`config.mk`:
```
export PLATFORM = asap7
export DESIGN_NAME = led_pattern_ctrl
export DESIGN_NICKNAME = d
export VERILOG_FILES = /design/src/rtl/led_ctrl_pkg.sv /design/src/rtl/tick_prescaler.sv /design/src/rtl/led_pattern_ctrl.sv
export SDC_FILE = /design/constraint.sdc
export NUM_CORES = 1
export LEC_CHECK = 0
export BUFFER_PORTS_ARGS = -buffer_cell BUFx4_ASAP7_75t_R
export CORE_ASPECT_RATIO = 1.2
export CORE_MARGIN = 2
export CORE_UTILIZATION = 35
export CORNER = BC
export DETAILED_ROUTE_END_ITERATION = 10
export GPL_TIMING_DRIVEN = 0
export SETUP_SLACK_MARGIN = 5.0
export SYNTH_ARGS = -nofsm -noshare
export SYNTH_HDL_FRONTEND = slang
export SYNTH_SLANG_ARGS = --single-unit
```
`constraint.sdc`:
```
# times in ps, capacitances in fF
create_clock -name sys_clk -period 370 [get_ports sys_clk]
set_input_delay 55.5 -clock sys_clk [delete_from_list [all_inputs] [get_ports sys_clk]]
set_output_delay 55.5 -clock sys_clk [all_outputs]
set_load 5 [all_outputs]
```
`src/rtl/led_ctrl_pkg.sv`:
```
// Shared mode encodings and field widths for the LED pattern controller.
package led_ctrl_pkg;

   localparam int unsigned MODE_W   = 2;
   localparam int unsigned PERIOD_W = 16;

   typedef enum logic [MODE_W-1:0] {
      LED_OFF     = 2'd0,
      LED_ON      = 2'd1,
      LED_BLINK   = 2'd2,
      LED_BREATHE = 2'd3
   } led_mode_e;

endpackage

```
`src/rtl/tick_prescaler.sv`:
```
// Divides sys_clk by DIV; tick is a registered one-cycle pulse as the count wraps to 0.
module tick_prescaler #(
   parameter int unsigned DIV = 2
) (
   input  logic sys_clk,
   input  logic sys_rst,
   output logic tick
);

   localparam int unsigned CNT_W = (DIV > 1) ? $clog2(DIV) : 1;

   logic [CNT_W-1:0] r_cnt;

   always_ff @(posedge sys_clk) begin
      if (sys_rst) begin
         r_cnt <= '0;
         tick  <= 1'b0;
      end else if (r_cnt == CNT_W'(DIV - 1)) begin
         r_cnt <= '0;
         tick  <= 1'b1;
      end else begin
         r_cnt <= r_cnt + CNT_W'(1);
         tick  <= 1'b0;
      end
   end

endmodule

```
`src/rtl/led_pattern_ctrl.sv`:
```
// Multi-channel LED driver: OFF/ON/BLINK/BREATHE per channel on a shared tick time base.
module led_pattern_ctrl
   import led_ctrl_pkg::*;
#(
   parameter int unsigned CLK_HZ   = 128000000,
   parameter int unsigned TICK_HZ  = 1000,
   parameter int unsigned N_CH     = 4,
   parameter int unsigned PWM_BITS = 8,
   localparam int unsigned CH_W    = (N_CH > 1) ? $clog2(N_CH) : 1
) (
   input  logic                sys_clk,
   input  logic                sys_rst,
   input  logic                cfg_valid,
   output logic                cfg_ready,
   input  logic [CH_W-1:0]     cfg_ch,
   input  logic [MODE_W-1:0]   cfg_mode,
   input  logic [PERIOD_W-1:0] cfg_period,
   output logic [N_CH-1:0]     led_out,
   output logic                tick_out
);

   localparam int unsigned DIV = CLK_HZ / TICK_HZ;
   localparam logic [PWM_BITS-1:0] LVL_TOP = '1;

   logic                w_tick;
   logic                r_ready;
   logic [PWM_BITS-1:0] r_pwm;

   tick_prescaler #(.DIV(DIV)) u_prescaler (
      .sys_clk (sys_clk),
      .sys_rst (sys_rst),
      .tick    (w_tick)
   );

   assign tick_out  = w_tick;
   assign cfg_ready = r_ready;

   // Handshake readiness and the free-running breathe PWM counter.
   always_ff @(posedge sys_clk) begin
      if (sys_rst) begin
         r_ready <= 1'b0;
         r_pwm   <= '0;
      end else begin
         r_ready <= 1'b1;
         r_pwm   <= r_pwm + PWM_BITS'(1);
      end
   end

   for (genvar gi = 0; gi < N_CH; gi++) begin : g_ch
      led_mode_e           r_mode;
      logic [PERIOD_W-1:0] r_per;
      logic [PERIOD_W-1:0] r_cnt;
      logic                r_blink;
      logic [PWM_BITS-1:0] r_lvl;
      logic                r_down;
      logic                r_led;
      logic                w_acc;
      logic                w_wrap;
      logic [PERIOD_W-1:0] w_per_eff;
      logic [PERIOD_W-1:0] w_cnt_nxt;

      // Out-of-range cfg_ch values match no channel, so they complete the handshake as no-ops.
      assign w_acc     = cfg_valid && r_ready && (cfg_ch == CH_W'(gi));
      assign w_per_eff = (r_per == '0) ? PERIOD_W'(1) : r_per;
      assign w_cnt_nxt = r_cnt + PERIOD_W'(1);
      assign w_wrap    = (w_cnt_nxt >= w_per_eff);
      assign led_out[gi] = r_led;

      always_ff @(posedge sys_clk) begin
         if (sys_rst) begin
            r_mode  <= LED_OFF;
            r_per   <= PERIOD_W'(1);
            r_cnt   <= '0;
            r_blink <= 1'b0;
            r_lvl   <= '0;
            r_down  <= 1'b0;
            r_led   <= 1'b0;
         end else begin
            // An accept takes priority over a coincident tick on this channel.
            if (w_acc) begin
               r_mode  <= led_mode_e'(cfg_mode);
               r_per   <= cfg_period;
               r_cnt   <= '0;
               r_blink <= 1'b0;
               r_lvl   <= '0;
               r_down  <= 1'b0;
            end else if (w_tick && (r_mode == LED_BLINK || r_mode == LED_BREATHE)) begin
               r_cnt <= w_wrap ? '0 : w_cnt_nxt;
               if (w_wrap && r_mode == LED_BLINK) begin
                  r_blink <= ~r_blink;
               end else if (w_wrap && !r_down) begin
                  r_lvl <= r_lvl + PWM_BITS'(1);
                  if (r_lvl == LVL_TOP - PWM_BITS'(1)) r_down <= 1'b1;
               end else if (w_wrap) begin
                  r_lvl <= r_lvl - PWM_BITS'(1);
                  if (r_lvl == PWM_BITS'(1)) r_down <= 1'b0;
               end
            end

            case (r_mode)
               LED_OFF:     r_led <= 1'b0;
               LED_ON:      r_led <= 1'b1;
               LED_BLINK:   r_led <= r_blink;
               LED_BREATHE: r_led <= (r_pwm < r_lvl);
               default:     r_led <= 1'b0;
            endcase
         end
      end
   end

endmodule
```
======== Word-level counts from Yosys, hierarchy flattened ========
Index checks and enable logic that the tools add are counted.
word-level totals
  register bits after elaboration ......... 207
  bits of input ports ..................... 23
  output and inout port bits .............. 6
operators by class
  $add $sub $neg .......................... 14
  order comparisons ....................... 8
  equality and inequality tests ........... 28
  multiplexer cells ....................... 38
  bitwise operators ....................... 8
  reduce and logical (&&, ||, !) cells .... 59
operators with widths
  operator                 number
  $mux W16                 8
  $add A16 B1 Y16 const B  4
  $ge A16 B16 Y1           4
  $logic_not A16 Y1        4
  $mux W8                  8
  $add A8 B1 Y8 const B    5
  $eq A8 B1 Y1 const B     4
  $eq A8 B8 Y1 const B     4
  $lt A8 B8 Y1             4
  $sub A8 B1 Y8 const B    4
  $eq A2 B2 Y1 const B     10
  $reduce_and A5 Y1        4
  $mux W1                  18
  $add A17 B1 Y17 const B  1
  $eq A17 B17 Y1 const B   1
  $logic_and A1 B1 Y1      17
  $pmux W1 S4              4
  $reduce_bool A2 Y1       8
  $reduce_and A3 Y1        4
  $eq A2 B1 Y1 const B     5
  $logic_not A2 Y1         5
  $reduce_or A2 Y1         5
  $ne A2 B1 Y1 const B     4
  $not A1 Y1               8
  3 further kinds          12

======== Logic depth before layout (Yosys ltp) ========
Gate-level depths: netlist of the first run.
  word-level depth ........................ 6
  depth in mapped cells ................... 14

======== Hierarchy ========
A second synthesis of the first run with hierarchy kept.
second synthesis, totals
  cells, all modules ...................... 1,721
  area total of the unflattened synthesis .. 211.046 µm²
modules (own cells, without submodules)
  module            instances  cells each  area an instance (µm²)
  led_pattern_ctrl  1          1,644       199.338
  tick_prescaler    1          77          11.708

======== Worst setup path after synthesis of the first run ========
No wires, ideal clock.
  path kind ............................... flip-flop to flip-flop
  from .................................... register g_ch[2].r_cnt[4]
  to ...................................... register g_ch[2].r_lvl[2]
  library setup time ...................... 15.1 ps
  arrival ................................. 336.2 ps
  required time ........................... 354.9 ps
  slack ................................... 18.8 ps
  stages on the path, launching flop included .. 14
  period minus slack after synthesis ...... 351.2 ps
  path through ............................ DFFHQNx1 BUFx6f OR5x1 BUFx3 OR5x2 OAI21x1 AND4x1 OA21x2 AND4x1 AO211x2 AND3x1 BUFx6f AND3x1 OA21x2
between the ends
  word-level cells in the longest chain between the ends .. 5
  elaborated cells between the ends (all ways) .. 8
  those cells by class .................... add/sub: 1; order compare: 1; mux: 1; bitwise: 1; reduce/logical: 4
ends and longest elaborated chain
  item                                                                      RTL line                                        text
  start: declaration                                                        led_pattern_ctrl.sv:52                          logic [PERIOD_W-1:0] r_cnt;
  start signal: assignment                                                  led_pattern_ctrl.sv:88                          r_cnt <= w_wrap ? '0 : w_cnt_nxt;
  $add A16 B1 Y16 (*)                                                       led_pattern_ctrl.sv:65                          assign w_cnt_nxt = r_cnt + PERIOD_W'(1);
  $ge A16 B16 Y1 (*)                                                        led_pattern_ctrl.sv:66                          assign w_wrap = (w_cnt_nxt >= w_per_eff);
  $logic_and A1 B1 Y1 (on tied branches)                                    led_pattern_ctrl.sv:91, led_pattern_ctrl.sv:89
  $reduce_bool A2 Y1 (no source line) / $not A1 Y1 (equally long branches)  --
  $reduce_and A3 Y1 (no source line)                                        --
  end signal: assignment                                                    led_pattern_ctrl.sv:92                          r_lvl <= r_lvl + PWM_BITS'(1);
  end signal: assignment                                                    led_pattern_ctrl.sv:95                          r_lvl <= r_lvl - PWM_BITS'(1);
  end: declaration                                                          led_pattern_ctrl.sv:54                          logic [PWM_BITS-1:0] r_lvl;
Every way passes the cells marked *; elsewhere a longest branch is shown, timed or not.
A chain may end at the register's enable or synchronous reset.

======== Worst setup path in the final report of the first run ========
  from .................................... register g_ch[3].r_cnt[1]
  to ...................................... register g_ch[3].r_lvl[7]
between the ends
  word-level cells in the longest chain between the ends .. 5
  elaborated cells between the ends (all ways) .. 8
  those cells by class .................... add/sub: 1; order compare: 1; mux: 1; bitwise: 1; reduce/logical: 4
ends and longest elaborated chain
  item                                                                      RTL line
  start: declaration                                                        led_pattern_ctrl.sv:52
  start signal: assignment                                                  led_pattern_ctrl.sv:88
  $add A16 B1 Y16 (*)                                                       led_pattern_ctrl.sv:65
  $ge A16 B16 Y1 (*)                                                        led_pattern_ctrl.sv:66
  $logic_and A1 B1 Y1 (on tied branches)                                    led_pattern_ctrl.sv:91, led_pattern_ctrl.sv:89
  $reduce_bool A2 Y1 (no source line) / $not A1 Y1 (equally long branches)  --
  $reduce_and A3 Y1 (no source line)                                        --
  end signal: assignment                                                    led_pattern_ctrl.sv:92
  end signal: assignment                                                    led_pattern_ctrl.sv:95
  end: declaration                                                          led_pattern_ctrl.sv:54
Marked as above.

==> summary.md, run 1 <==
| Metric | Value |
|---|---|
| Place WS | `-7.28 ps` |
| Status | `finished, final reports clean` |
| DRT iter0 DRCs | `410` |
| Post-synthesis xor/xnor area fraction | `6.58%` |
| Comb pwr share | `13.8%` |
| Pins Over Slew Limit | `0` |
| Worst Reg-to-Reg Cells | `14` |
| Seq/Total Area, Yosys | `29.4%` |
| Drt wl/cell | `2.41 um` |
| CP Launch Type | `register` |
| NetSw | `496 uW` |
| Final setup fails | `0` |
| Most common cell after layout, fill and taps aside | `DFFHQNx1` |
| First-pass GRT wire length | `7220 um` |
| Synthesized area | `205 sq um` |
| Worst Path Required | `431 ps` |
| WP data arrival | `421 ps` |
| CTS Root Cell | `BUFx8` |
| Min-Delay Path Class | `input pin to register` |
| Library cells used by synthesis | `47` |
| Worst Tran Pin Value | `69.9 ps` |
| Post-synth ARST share | `0%` |
| Slack of the critical path | `9.12 ps` |
| Layout area overhead | `8.32%` |
| Yosys top cell area share | `29.4%` |
| Yosys reg bits | `207` |
| Crit end category | `register` |
| Chip height | `30.5 um` |
| Largest area contributor in the netlist | `DFFHQNx1` |
| Chip Width | `26.1 um` |
| DRC viols | `0` |
| GR Overflow Total | `0` |
| Fmax | `2770 MHz` |
| Sw frac | `26.8%` |
| Int Power | `1350 uW` |
| Worst vdd ir | `5.73 mV` |
| Die area | `797 sq um` |
| Compound-Gate Fraction of Synth Area | `26.0%` |
| IO Count | `29` |
| Rel. slew slack | `78.1%` |
| Maximum clock path buffer count | `3` |
| Site Rows | `97` |
| Placer congestion estimate | `0.596` |
| DP HPWL | `3480 um` |
| Sequential power share | `47.5%` |
| Total GRT Usage | `6.85%` |
| Mean Syn Cell Area | `0.122 sq um` |
| Reg2reg start | `g_ch[3].r_cnt[1]$_SDFFE_PP0P_` |
| Clock transition at path regs | `16 ps` |
| Share of layout cells above drive strength 1 | `38.2%` |
| Worst-skew pair later-pin latency | `65 ps` |
| Adder-Cell Fraction of Synth Area | `1.92%` |
| RSZ-0062 raised after global routing | `false` |
| R2R Setup Slk | `9 ps` |
| Worst r2r dst | `g_ch[3].r_lvl[7]$_SDFFE_PP0P_` |
| Largest net degree at the start of global routing | `24` |
| # H-tree levels | `1` |
| Vias/cell | `7.89` |
| CP Launch Point | `g_ch[3].r_cnt[1]$_SDFFE_PP0P_` |
| Placed instance area | `214 sq um` |
| Final Hold Viols | `0` |
| # hold bufs at CTS | `0` |
| WHS | `20.9 ps` |
| Power Dens Cells | `8320 nW/um^2` |
| Non-Filler Cell Area, Final | `222 sq um` |
| Crit path kind | `register to register` |
| Fin crit share | `97.5%` |
| Hold Path Sink | `g_ch[2].r_per[14]$_SDFFE_PP0P_` |
| Post-synthesis cell count | `1684` |
| Simple-Gate Fraction of Synth Area | `28.6%` |
| Final ANT Viol Nets | `0` |
| Most frequent cells in the layout | `DFFHQNx1, INVx1, NAND2x1` |
| Synth Flop Type | `DFFHQNx1` |
| CTS tree | `built` |
| Post-Route WL | `4720 um` |
| Nets | `1776` |
| Final Critical Period | `361 ps` |
| Vias in the first global route | `13800` |
| IO buf count | `28` |
| Initial Util | `35.6%` |
| Sink Count | `207` |
| Clock share of power | `38.7%` |
| Syn Nets | `1707` |
| Synth area leaders | `DFFHQNx1, OA211x2, NAND2x1` |
| Crit-path max FO | `8` |
| # diodes | `0` |
| Hold Crit Depth | `2` |
| Placeable Area | `577 sq um` |
| Leak | `0.159 uW` |
| Largest family of logic cells by synthesized area | `simple AND/OR/NAND/NOR gates` |
| Yosys warnings | `1` |
| HP Start | `cfg_period[14]` |
| Max cap viols | `0` |
| Post-route setup TNS | `0 ps` |
| CTS Buf Count | `14` |
| First-pass iteration count of the detailed router | `4` |
| Layout Skew | `6.24 ps` |
| Via count | `15400` |
[power groups by stage]
stage	clock (uW)	sequential, uW	combinational (uW)
after detailed placement	0	908	245
final	716	880	255
after global routing	748	880	265
after floorplan	0	905	197
after global placement	0	908	245
after CTS	725	881	252
[worst max-delay path, stage by stage (launching register included)]
cell      delay (ps)
DFFHQNx1          39
BUFx6f            18
OR4x1             27
BUFx6f            16
OR4x1             30
BUFx6f            16
OR3x2             29
AOI21x1           11
OA22x2            19
AND4x1            25
AOI211x1          27
BUFx3             24
OR5x1             37
AO21x1            18
AO21x1            15
[cell families (layout without fill, tap and decap cells)]
logic type               count (synthesis)  count (layout)
AO/OA/AOI/OAI                          468             468
XOR/XNOR                                84              84
adder cells (fa/ha/maj)                 30              30
buffers and inverters                  257             333
flip-flops                             207             207
AND/OR/NAND/NOR                        638             639
[layout make-up]
| class | instances | area, sq um |
|---|---|---|
| buffer | 119 | 9.75 |
| clock buffer | 19 | 4.91 |
| clock inverter | 5 | 0.685 |
| fill | 2754 | 355 |
| inverter | 137 | 5.99 |
| multi-input combinational | 1221 | 130 |
| sequential | 207 | 60.4 |
| tap | 194 | 5.66 |
| timing repair buffer | 53 | 5.16 |
[metrics by stage]
stage,instances,total power (uW),utilization (%)
2_1_floorplan,1684,1100,-
3_3_place_gp,1906,1150,37.1
3_5_place_dp,1906,1150,37.1
4_1_cts,1935,1860,38.1
5_1_grt,1955,1890,38.5
6_report,1955,1850,38.5
[Yosys cell counts (2+ instances only)]
cell and number:
AND2x2 78, XOR2x2 18, DFFHQNx1 207, BUFx4f 3
BUFx6f 5, AO221x1 8, MAJx2 30, AOI21x1 35
XNOR2x2 64, OR5x1 10, AND5x1 11, INVx1 137
AO21x2 2, OR3x1 79, AND3x1 117, NOR2x1 78
AOI211x1 9, AO211x2 3, OR4x1 39, BUFx2 103
OR2x2 47, OA211x2 110, OA21x2 98, AND4x1 35
BUFx3 9, OAI21x1 36, AOI22x1 8, AO32x1 10
NAND2x1 125, XNOR2x1 2, AO21x1 108, OAI22x1 11
OA31x2 5, NOR3x1 14, AOI221x1 4, AO31x2 3
AO22x1 9, OA22x2 5
[registers in the layout, summed over array words and instances (netlist names)]
register and cells:
g_ch.r_led 4, g_ch.r_blink 4, g_ch.r_down 4, u_prescaler.r_cnt 17
g_ch.r_lvl 32, g_ch.r_mode 8, u_prescaler.tick 1, g_ch.r_per 64
g_ch.r_cnt 64, r_pwm 8, cfg_ready 1
[worst max-delay path by stage]
stage / end / slack [ps] / cells after the start
after floorplan: g_ch[2].r_lvl[2]$_SDFFE_PP0P_ / 19 / 13
after CTS: g_ch[3].r_lvl[6]$_SDFFE_PP0P_ / 5 / 14
after detailed placement: g_ch[2].r_cnt[2]$_SDFFE_PP0P_ / -7 / 13
after global routing: g_ch[3].r_lvl[7]$_SDFFE_PP0P_ / 2 / 14
after global placement: g_ch[2].r_cnt[2]$_SDFFE_PP0P_ / -8 / 13
final: g_ch[3].r_lvl[7]$_SDFFE_PP0P_ / 9 / 14
[layer usage]
layer / track usage [%] / vias to the layer above / wire [um]
M7: 0 / - / 0
M6: 0 / 0 / 0
M5: 1.54 / 0 / 135
M4: 0.719 / 80 / 284
M3: 15.0 / 660 / 2410
M2: 15.7 / 8606 / 1890
M1: - / 6080 / -
[what timing repair did]
action | CTS | global route
gates cloned | 1 | 0
resized for setup | 7 | 16
setup buffers | 4 | 21
setup endpoints to repair | 40 | 52
pin swaps | 4 | 7
Note: power is estimated with default switching activity, not from simulation.
==> run 2, diff against run 1 <==
--- a/config.mk
+++ b/config.mk
@@ -12,6 +12,8 @@
 export CORNER = BC
 export DETAILED_ROUTE_END_ITERATION = 10
 export GPL_TIMING_DRIVEN = 0
+export MAX_ROUTING_LAYER = M5
+export RECOVER_POWER = 25
 export SETUP_SLACK_MARGIN = 5.0
 export SYNTH_ARGS = -nofsm -noshare
 export SYNTH_HDL_FRONTEND = slang
==> summary.md, run 2 (synthesis results as in run 1) <==
| Metric | Value |
|---|---|
| Final Critical Period | `360 ps (-0.418 ps)` |
| Worst vdd ir | `5.74 mV (+0.30%)` |
| Placer congestion estimate | `0.660 (+11%)` |
| Vias/cell | `7.85 (-0.49%)` |
| Cell Count Post-Placement | `1906 (unchanged)` |
| Share of layout cells above drive strength 1 | `38.3% (+0.11 points)` |
| Vias in the first global route | `13800 (-0.029%)` |
| Crit end category | `register` |
| Rel. slew slack | `78.2% (+0.086 points)` |
| Via count | `15400 (-0.34%)` |
| Total GRT Usage | `8.92% (+2.1 points)` |
| Status | `finished, final reports clean` |
| Clock transition at path regs | `19 ps (+3 ps)` |
| First-pass GRT wire length | `7220 um (about the same)` |
| Placeable Area | `577 sq um (unchanged)` |
| GR Overflow Total | `0 (unchanged)` |
| WP data arrival | `419 ps (-2 ps)` |
| # hold bufs at CTS | `0 (unchanged)` |
| Util after Layout | `38.6% (about the same)` |
| Placed instance area | `214 sq um (unchanged)` |
| Site Rows | `97 (unchanged)` |
| CP Launch Type | `register` |
| CTS Root Cell | `BUFx8` |
| IO Count | `29 (unchanged)` |
| Maximum clock path buffer count | `3 (unchanged)` |
| DRT iter0 DRCs | `435 (+6.1%)` |
| Initial Util | `35.6% (unchanged)` |
| Most frequent cells in the layout | `DFFHQNx1, INVx1, NAND2x1` |
| Min-Delay Path Class | `input pin to register` |
| Worst Tran Pin Value | `69.6 ps (-0.276 ps)` |
| Final setup fails | `0 (unchanged)` |
| Pins Over Slew Limit | `0 (unchanged)` |
| First-pass iteration count of the detailed router | `5 (+1)` |
| Layout Skew | `6.51 ps (+0.276 ps)` |
| IO buf count | `28 (unchanged)` |
| Fmax | `2770 MHz (+0.12%)` |
| Non-Filler Cell Area, Final | `223 sq um (about the same)` |
| Crit-path max FO | `7 (-1)` |
| Final cell count without fillers | `1958 (+0.15%)` |
| Power Dens Cells | `8320 nW/um^2 (about the same)` |
| DP HPWL | `3480 um (unchanged)` |
| Layout area overhead | `8.41% (about the same)` |
| Chip Width | `26.1 um (unchanged)` |
| WHS | `21.9 ps (+1.03 ps)` |
| Die area | `797 sq um (unchanged)` |
| Fin crit share | `97.4% (-0.11 points)` |
| CTS tree | `built` |
| Leak | `0.159 uW (about the same)` |
| Top flop regs | `g_ch.r_cnt (64), g_ch.r_per (64), g_ch.r_lvl (32)` |
| Worst Path Required | `429 ps (-2 ps)` |
| Most common cell after layout, fill and taps aside | `DFFHQNx1` |
| Nets | `1779 (+0.17%)` |
| Fillers | `2749 (-0.18%)` |
| Largest net degree at the start of global routing | `24 (unchanged)` |
| Max cap viols | `0 (unchanged)` |
| Final Hold Viols | `0 (unchanged)` |
| Final ANT Viol Nets | `0 (unchanged)` |
| DRC viols | `0 (unchanged)` |
| Post-Route WL | `4720 um (about the same)` |
| # H-tree levels | `1 (unchanged)` |
| Worst-skew pair later-pin latency | `65 ps (about the same)` |
| Chip height | `30.5 um (unchanged)` |
| # diodes | `0 (unchanged)` |
| Crit path kind | `register to register` |
| CTS Buf Count | `14 (unchanged)` |
| RSZ-0062 raised after global routing | `false` |
| Sink Count | `207 (unchanged)` |
| Drt wl/cell | `2.41 um (about the same)` |
## run 2: cell count changes in the layout (fill, tap and decap cells not counted)
cell	previous run	this run
BUFx2	96	98
AND2x2	78	79
BUFx3	33	34
BUFx6f	13	12
## run 2: critical path: stages, from the launching register on
cell and delay, ps:
DFFHQNx1 39, BUFx6f 16, OR4x1 28, BUFx6f 16
OR4x1 30, BUFx6f 16, OR3x2 29, AOI21x1 11
OA22x2 19, AND4x1 25, AOI211x1 27, BUFx3 24
OR5x1 37, AO21x1 18, AO21x1 15
## run 2: metrics by stage
step,total power (uW),setup WS (ps),setup TNS [ps]
after floorplan,1100,18.8,0
after global placement,1150,-7.84,-47.5
after detailed placement,1150,-7.37,-62.5
after CTS,1860,5.30,0
after global routing,1890,2.39,0
final,1850,9.54,0
## run 2: layer usage
layer	global-route usage, %	vias up	wire [um]	part of all wire [%]
M6	-	0	0	0
M3	14.9	635	2400	51
M2	15.7	8577	1910	40
M7	-	-	0	0
M4	0.729	76	263	5.6
M5	1.66	0	149	3.2
M1	-	6086	-	-
## run 2: path summary, 6_finish.rpt
check                                       start                              end  slack (ps)  cells after the start
setup / recovery    g_ch[3].r_cnt[2]$_SDFFE_PP0P_    g_ch[3].r_lvl[7]$_SDFFE_PP0P_          10                     14
hold / removal                     cfg_period[14]   g_ch[2].r_per[14]$_SDFFE_PP0P_          22                      2
setup reg to reg    g_ch[3].r_cnt[2]$_SDFFE_PP0P_    g_ch[3].r_lvl[7]$_SDFFE_PP0P_          10                     14
hold reg to reg   u_prescaler.r_cnt[5]$_SDFF_PP0_  u_prescaler.r_cnt[5]$_SDFF_PP0_          45                      2
## run 2: repair_timing
action,in CTS,in global routing
setup buffers,4,22
pin swaps,4,8
endpoints found under the setup margin,40,52
cloned,1,2
resized for setup,7,14
hold endpoints to repair,0,0
## run 2: layout make-up
| cell class | instances | area [sq um] | share of cell area [%] |
|---|---|---|---|
| plain buffers | 119 | 9.68 | 4.35 |
| inverters | 137 | 5.99 | 2.69 |
| clock inverters | 5 | 0.685 | 0.308 |
| flip-flops and latches | 207 | 60.4 | 27.1 |
| well taps | 194 | 5.66 | 2.54 |
| multi-input cells | 1222 | 130 | 58.4 |
| clock buffers | 19 | 4.91 | 2.21 |
| repair buffers | 55 | 5.32 | 2.39 |
## run 2: power by group
part	switching, uW	internal [uW]	leakage [uW]
Sequential	19.5	860	0.0339
Clock	339	377	0.00523
Combinational	138	117	0.120
